--- config.mk ---
export PLATFORM = ihp-sg13g2
export DESIGN_NAME = data_sync_tx
export DESIGN_NICKNAME = d
export VERILOG_FILES = /design/src/rtl/cdc_pkg.sv /design/src/rtl/sync_bit.sv /design/src/rtl/data_sync_tx.sv
export SDC_FILE = /design/constraint.sdc
export NUM_CORES = 1
export LEC_CHECK = 0
export BUFFER_PORTS_ARGS = -buffer_cell sg13g2_buf_2
export CAP_MARGIN = 20
export CORE_AREA = 20 20 84 149
export CTS_CLUSTER_SIZE = 7
export DETAILED_ROUTE_END_ITERATION = 6
export DIE_AREA = 0 0 104 169
export PLACE_DENSITY_LB_ADDON = 0.15
export SYNTH_ARGS = -nofsm -noshare
export SYNTH_HDL_FRONTEND = slang
export SYNTH_SLANG_ARGS = --single-unit
--- constraint.sdc ---
create_clock -name clk -period 1.7 [get_ports clk]
set_input_delay 0.34 -clock clk [delete_from_list [all_inputs] [get_ports clk]]
set_output_delay 0.34 -clock clk [all_outputs]
set_load 0.03 [all_outputs]
--- src/rtl/cdc_pkg.sv ---
// cdc_pkg: shared types and helpers for the req/ack data synchroniser
package cdc_pkg;

    typedef enum logic [1:0] {IDLE, REQ, RELEASE} state_t;

    localparam int DEFAULT_STAGES = 2;

    function automatic int clog2(input int v);
        int r;
        r = 0;
        while ((1 << r) < v) r++;
        return r;
    endfunction

endpackage

--- src/rtl/sync_bit.sv ---
// sync_bit: multi-flop single-bit synchroniser with synchronous active-low reset
module sync_bit
    import cdc_pkg::*;
#(
    parameter int STAGES = DEFAULT_STAGES
) (
    input  logic clk,
    input  logic rstn,
    input  logic d_i,
    output logic q_o
);

    (* ASYNC_REG = "TRUE" *) logic [STAGES-1:0] ff_q;

    // shift the asynchronous input through the synchroniser chain
    always_ff @(posedge clk) ff_q <= !rstn ? '0 : {ff_q[STAGES-2:0], d_i};

    assign q_o = ff_q[STAGES-1];

endmodule

--- src/rtl/data_sync_tx.sv ---
// data_sync_tx: source-side req/ack handshake transmitter with ack watchdog
module data_sync_tx
    import cdc_pkg::*;
#(
    parameter int STAGES  = DEFAULT_STAGES,
    parameter int DWIDTH  = 8,
    parameter int TIMEOUT = 1024
) (
    input  logic              clk,
    input  logic              rstn,
    input  logic [DWIDTH-1:0] s_data,
    input  logic              s_valid,
    output logic              s_ready,
    output logic [DWIDTH-1:0] tx_data,
    output logic              tx_req,
    input  logic              ack_i,
    output logic              done,
    output logic              err,
    input  logic              err_clr
);

    // counter holds 0..TIMEOUT so it can rest one past the trip value and fire err once
    localparam int            CW   = (TIMEOUT > 0) ? clog2(TIMEOUT + 1) : 1;
    localparam logic [CW-1:0] LAST = CW'((TIMEOUT > 0) ? TIMEOUT - 1 : 0);
    localparam logic [CW-1:0] TOP  = CW'(TIMEOUT);

    state_t            state_q, state_d;
    logic [DWIDTH-1:0] data_q, data_d;
    logic              req_q, req_d;
    logic              rdy_q, rdy_d;
    logic              done_q, done_d;
    logic              err_q, err_d;
    logic [CW-1:0]     cnt_q, cnt_d;
    logic              ack_s;

    sync_bit #(.STAGES(STAGES)) u_ack_sync (
        .clk  (clk),
        .rstn (rstn),
        .d_i  (ack_i),
        .q_o  (ack_s)
    );

    // handshake sequencing, data capture and watchdog next-state
    always_comb begin
        state_d = state_q;
        data_d  = data_q;
        req_d   = req_q;
        rdy_d   = rdy_q;
        done_d  = 1'b0;
        cnt_d   = cnt_q;
        err_d   = err_q & ~err_clr;
        case (state_q)
            IDLE: if (s_valid) begin
                data_d  = s_data;
                req_d   = 1'b1;
                rdy_d   = 1'b0;
                cnt_d   = '0;
                state_d = REQ;
            end
            REQ: begin
                if (ack_s) begin
                    req_d   = 1'b0;
                    state_d = RELEASE;
                end
                if (TIMEOUT > 0) begin
                    cnt_d = (cnt_q == TOP) ? cnt_q : cnt_q + CW'(1);
                    if (cnt_q == LAST && !ack_s) err_d = 1'b1;
                end
            end
            RELEASE: if (!ack_s) begin
                rdy_d   = 1'b1;
                done_d  = 1'b1;
                state_d = IDLE;
            end
            default: state_d = IDLE;
        endcase
    end

    // register all state and outputs
    always_ff @(posedge clk) begin
        if (!rstn) begin
            state_q <= IDLE;
            data_q  <= '0;
            req_q   <= 1'b0;
            rdy_q   <= 1'b1;
            done_q  <= 1'b0;
            err_q   <= 1'b0;
            cnt_q   <= '0;
        end else begin
            state_q <= state_d;
            data_q  <= data_d;
            req_q   <= req_d;
            rdy_q   <= rdy_d;
            done_q  <= done_d;
            err_q   <= err_d;
            cnt_q   <= cnt_d;
        end
    end

    assign s_ready = rdy_q;
    assign tx_data = data_q;
    assign tx_req  = req_q;
    assign done    = done_q;
    assign err     = err_q;

endmodule

==> results of run 1 <==
## area by class of cell
cell class / instances / share of cell area (%)
Sequential cell: 27 / 47.28
Multi-Input combinational cell: 95 / 32.56
Timing Repair Buffer: 31 / 9.598
Tie cell: 27 / 7.004
Clock buffer: 5 / 2.594
Inverter: 4 / 0.7782
Clock inverter: 1 / 0.1946
## kinds of logic after synthesis
group | Yosys count | share of synthesized area [%]
AO/OA/AOI/OAI | 27 | 10.74
AND/OR/NAND/NOR | 59 | 22.81
buffers and inverters | 11 | 3.213
XOR/XNOR | 8 | 5.016
flip-flops | 27 | 57.13
other | 1 | 0.3135
multiplexers | 1 | 0.7837
## through the flow
step / cells / hold WS [ns] / area (um2) / utilization, % / power, mW
after global placement: 184 / 0.2502 / 2720 / 34.15 / 0.9948
after floorplan: 160 / 0.2490 / 2504 / - / 0.9596
after detailed placement: 184 / 0.2554 / 2720 / 34.15 / 0.9970
after global routing: 190 / 0.2773 / 2798 / 35.13 / 1.275
after CTS: 190 / 0.2703 / 2798 / 35.13 / 1.244
final: 190 / 0.2678 / 2798 / 35.13 / 1.230
## cell usage in the layout, fill, tap and decap left out, drive strengths merged, types with 2 or more instances in the layout
cell type | synthesis | final
and2 | 4 | 4
tiehi | 1 | 27
buf | 7 | 36
nand2b | 4 | 4
nor3 | 2 | 2
nor2b | 2 | 2
o21ai | 14 | 14
xnor2 | 5 | 5
inv | 4 | 5
a21oi | 12 | 12
nor4 | 5 | 5
nand3b | 2 | 2
nor2 | 17 | 17
nand3 | 3 | 3
xor2 | 3 | 3
nand2 | 14 | 14
dfrbpq | 27 | 27
nand4 | 5 | 5
## sequential cells by signal (all words and copies together) (netlist names)
register         count
done                 1
tx_data              8
err                  1
state_q              2
u_ack_sync.ff_q      2
tx_req               1
cnt_q               11
s_ready              1
## power by group through the flow
stage          clock [mW]  combinational (mW)  sequential [mW]
3_5_place_dp            0              0.0923            0.905
2_1_floorplan           0              0.0442            0.915
6_report            0.247              0.0914            0.892
4_1_cts             0.260              0.0926            0.892
5_1_grt             0.280               0.102            0.892
3_3_place_gp            0              0.0908            0.904
## path summary, 6_finish.rpt
kind                                          from                 end  slack, ns  depth (start not counted)
worst min-delay path            u_ack_sync.ff_q[0]  u_ack_sync.ff_q[1]       0.27                          1
worst min register to register  u_ack_sync.ff_q[0]  u_ack_sync.ff_q[1]       0.27                          1
worst max register to register            cnt_q[2]                 err       0.58                          4
worst max-delay path                      cnt_q[2]                 err       0.58                          4
## per-layer routing
metal	track usage (%)	share of wire [%]	wire length, um	vias to the layer above
Metal3	4.721	35	1539	20
Metal2	11.01	63	2782	402
Metal4	0	1.4	61	0
Metal1	-	-	-	562
Metal5	0	0	0	-
==> reports/metrics.csv, run 1 <==
metric,value,unit
ANT cells,0,
DRC,0,
core area,7963,um2
maxcap violations,0,
Seq cells post-synth,27,
crit end category,register,
Die Wd,104,um
n_taps,0,
worst-path maximum fanout,5,
DR WL/cell,23.07,um
Crit path required time,1.77,ns
largest net degree at the start of global routing,9,
number of global-route vias before repair,1043,
Routed Antenna Nets,0,
first-pass GRT wire length,6832,um
die height,169,um
area of the multi-input gates,910.8,um2
final-stage net count,204,
"Top FF cell, synth",dfrbpq_1,
crit path time final,1.121,ns
cell accounting for the most synthesized area,dfrbpq_1,
Least-Margin Pin Slew,0.3103,ns
Buf/Inv on CP,0,
number of clock sinks,27,
Clock Pin Slew Worst Setup and Hold Paths,0.05,ns
I/O Buffers,24,
initial DRC count,30,
CTS tree,built,
CTS HTree Levels,2,
Post-Syn Instances,134,
post-CTS setup buffers,0,
Worst Slack Setup Final,0.5793,ns
critical path type,register to register,
"wirelength, routed",4383,um
Yosys cell types,25,
post-synthesis sequential area ratio,57.13,%
cts hold-fix bufs,0,
initial core utilization,29.07,%
max_slew headroom,87.62,%
cts repair resizes,0,
CTS max path bufs,2,
P_leak,327.1,nW
Placer Congestion,0.5329,
First-pass DRT Iterations,4,
Placement Setup Slack,0.4798,ns
Vias/cell,5.179,
pwr/cell area,439.7,nW/um2
Worst Clk Skew,0.003916,ns
# IOs,25,
Mapped Avg Cell Area,17.28,um2
Pint,1.024,mW
initial antenna violation count,0,
fin. max-slew vios,0,
Overflow after GRT,0,
fill count,541,
root buf cell,buf_4,
critical path startpoint category,register,
Total GRT Usage,3.720,%
Gate power share,7.4,%
CP Cell Sequence,nand4_1 -> nor4_2 -> nand2_1 -> a21oi_1,
Die Area,17580,um2
RSZ-0062 raised after global routing,false,
Critical Path AT,1.19,ns
worst hold path class,register to register,
Flop pwr share,72.5,%
post-synth top area share,57.13,%
Net Sw Frac,16.70,%
clock network fraction of design power,20.0,%
Crit path largest cell delay,0.29,ns
most numerous cell in the Yosys netlist,dfrbpq_1,
Tcrit/Tclk final,65.92,%
Std-Cell Rows,33,
final hold violation count,0,
NetSw,0.2054,mW
Peak VDD IR,8153,uV
Fin Setup TNS,0,ns
Synth area leaders,"dfrbpq_1 (57%), o21ai_1 (5.5%), nor2_1 (5.3%), a21oi_1 (4.7%), nand2_1 (4.4%)",
max-fanout violation count,0,
"delay-heaviest family, CP",simple AND/OR/NAND/NOR gates,
Syn. warnings,1,
outcome,completed,
Register Area,1323,um2
total number of vias,984,
Critical Path Slowest Stage Cell,nand4_1,
hpwl dp,3525,um
fmax,892.3,MHz
ratio of cells with drive above 1 in the final layout,16.84,%
Layout area overhead,20.85,%
Synth Cell Area,2315,um2
Num CTS Buffers,5,
final setup violation count,0,
Worst-Skew Late Latency,0.20,ns
most frequent cells after synthesis,"dfrbpq_1 (27), nor2_1 (17), nand2_1 (14), o21ai_1 (14), a21oi_1 (12)",
(Power assumes the default switching activity.)
==> inputs of run 2 (changes only) <==
==> constraint.sdc (replaced) <==
create_clock -name clk -period 1.1 [get_ports clk]
set_input_delay 0.22 -clock clk [delete_from_list [all_inputs] [get_ports clk]]
set_output_delay 0.22 -clock clk [all_outputs]
set_load 0.03 [all_outputs]
==> reports/metrics.csv, run 2 (synthesized netlist as in run 1, its figures left out) <==
metric,value,unit
outcome,completed,
total power,1.907,mW
"setup slack, reg-to-reg",0.10,ns
ANT cells,0,
fill count,541,
ratio of cells with drive above 1 in the final layout,16.49,%
Metal2 usage,10.28,%
Peak VDD IR,5740,uV
Routed Antenna Nets,0,
critical path startpoint category,register,
Total GRT Usage,3.594,%
I/O Buffers,24,
final core utilization,35.50,%
final setup violation count,0,
CTS max path bufs,2,
critical path type,register to register,
final-stage net count,208,
worst reg2reg startpoint,cnt_q[4],
final hold violation count,0,
P_leak,326.4,nW
Critical Path AT,1.07,ns
cts repair resizes,0,
core area,7963,um2
"delay-heaviest family, CP",simple AND/OR/NAND/NOR gates,
root buf cell,buf_4,
max-fanout violation count,0,
worst-path maximum fanout,5,
RSZ-0062 raised after global routing,false,
DR WL/cell,21.85,um
first-pass GRT wire length,6681,um
Buf/Inv on CP,1,
Crit path largest cell delay,0.23,ns
post-CTS setup buffers,0,
Vias/cell,5.227,
Hold Crit Start,ack_i,
Layout area overhead,22.10,%
Die Area,17580,um2
CP Cell Sequence,nand4_1 -> buf_1 -> nor4_1 -> xnor2_1 -> nor2_1,
hold path depth,2,
pwr/cell area,674.5,nW/um2
CTS tree,built,
"wirelength, routed",4239,um
Fin Setup TNS,0,ns
die height,169,um
fmax,1004,MHz
hpwl dp,3420,um
First-pass DRT Iterations,4,
n_taps,0,
number of global-route vias before repair,1025,
total number of vias,1014,
largest net degree at the start of global routing,9,
DRC,0,
worst hold path class,primary input to register,
number of clock sinks,27,
Std-Cell Rows,33,
Num CTS Buffers,5,
initial antenna violation count,0,
R2R depth,5,
maxcap violations,0,
Least-Margin Pin Slew,0.1843,ns
Critical Path Slowest Stage Cell,dfrbpq_1,
crit path time final,0.9963,ns
Tcrit/Tclk final,90.57,%
cts hold-fix bufs,0,
Top reg by flops,cnt_q,
GRT Max-Usage Layer,Metal2,
max_slew headroom,92.65,%
# IOs,25,
Metal4 wire len,50,um
FF-to-FF End,cnt_q[9],
grt Metal3 use,4.825,%
Overflow after GRT,0,
max reg flops,11,
Die Wd,104,um
crit end category,register,
"commonest cells after routing, fill and taps aside","dfrbpq_1 (27), tiehi (27), buf_2 (24), nor2_1 (17)",
Clock Pin Slew Worst Setup and Hold Paths,0.05,ns
initial core utilization,29.07,%
hold-critical path endpoint,u_ack_sync.ff_q[0],
fin. max-slew vios,0,
initial DRC count,52,
CTS HTree Levels,2,
Metal3 WL,1622,um
Metal4 Usage GRT,0,%
Placer Congestion,0.5358,
Fin Hold WS,0.1774,ns
Worst Clk Skew,0.004197,ns
Crit path required time,1.17,ns
WL Metal2,2565,um
Worst-Skew Late Latency,0.19,ns
[run 2: changes by cell type in the layout (fill, tap and decap cells not counted)]
cell,previous run,this run
buf_1,7,11
[run 2: worst max path at each step]
| stage | to | cells past startpoint | start |
|---|---|---|---|
| after floorplan | cnt_q[8] | 4 | cnt_q[4] |
| after global placement | err | 5 | cnt_q[4] |
| after detailed placement | err | 5 | cnt_q[4] |
| after CTS | err | 5 | cnt_q[4] |
| after global routing | err | 4 | cnt_q[6] |
| final | cnt_q[9] | 5 | cnt_q[4] |
[run 2: layer usage]
layer   part of all wire (%)  vias to the layer above
Metal2                    61                      428
Metal1                     -                      569
Metal5                     0                        -
Metal3                    38                       17
Metal4                   1.2                        0
[run 2: report_power, final]
group | switching, mW | total [mW] | internal (mW)
sequential | 0.0165 | 1.38 | 1.36
combinational | 0.0916 | 0.143 | 0.0515
clock | 0.214 | 0.385 | 0.171
[run 2: per-stage QoR]
stage               instances  cell area (um2)  setup slack, ns
floorplan                 160             2504           0.1774
global placement          188             2749          0.09398
detailed placement        188             2749          0.09706
CTS                       194             2827          0.06508
global route              194             2827         0.003284
finish                    194             2827           0.1037
[run 2: worst register-to-register path: cells and delay by family (launching register included)]
family,cells,stage delay [ns]
AND/OR/NAND/NOR,3,0.37
flip-flops,1,0.23
XOR/XNOR,1,0.13
buffers and inverters,1,0.14
[run 2: area by class of cell]
| cell class | instances | area, um2 | area share (%) |
|---|---|---|---|
| sequential | 27 | 1323 | 46.79 |
| timing repair buffer | 35 | 297.6 | 10.53 |
| clock buffer | 5 | 72.58 | 2.567 |
| inverter | 4 | 21.77 | 0.7702 |
| tie | 27 | 196.0 | 6.932 |
| clock inverter | 1 | 5.443 | 0.1926 |
| multi-input combinational | 95 | 910.8 | 32.22 |
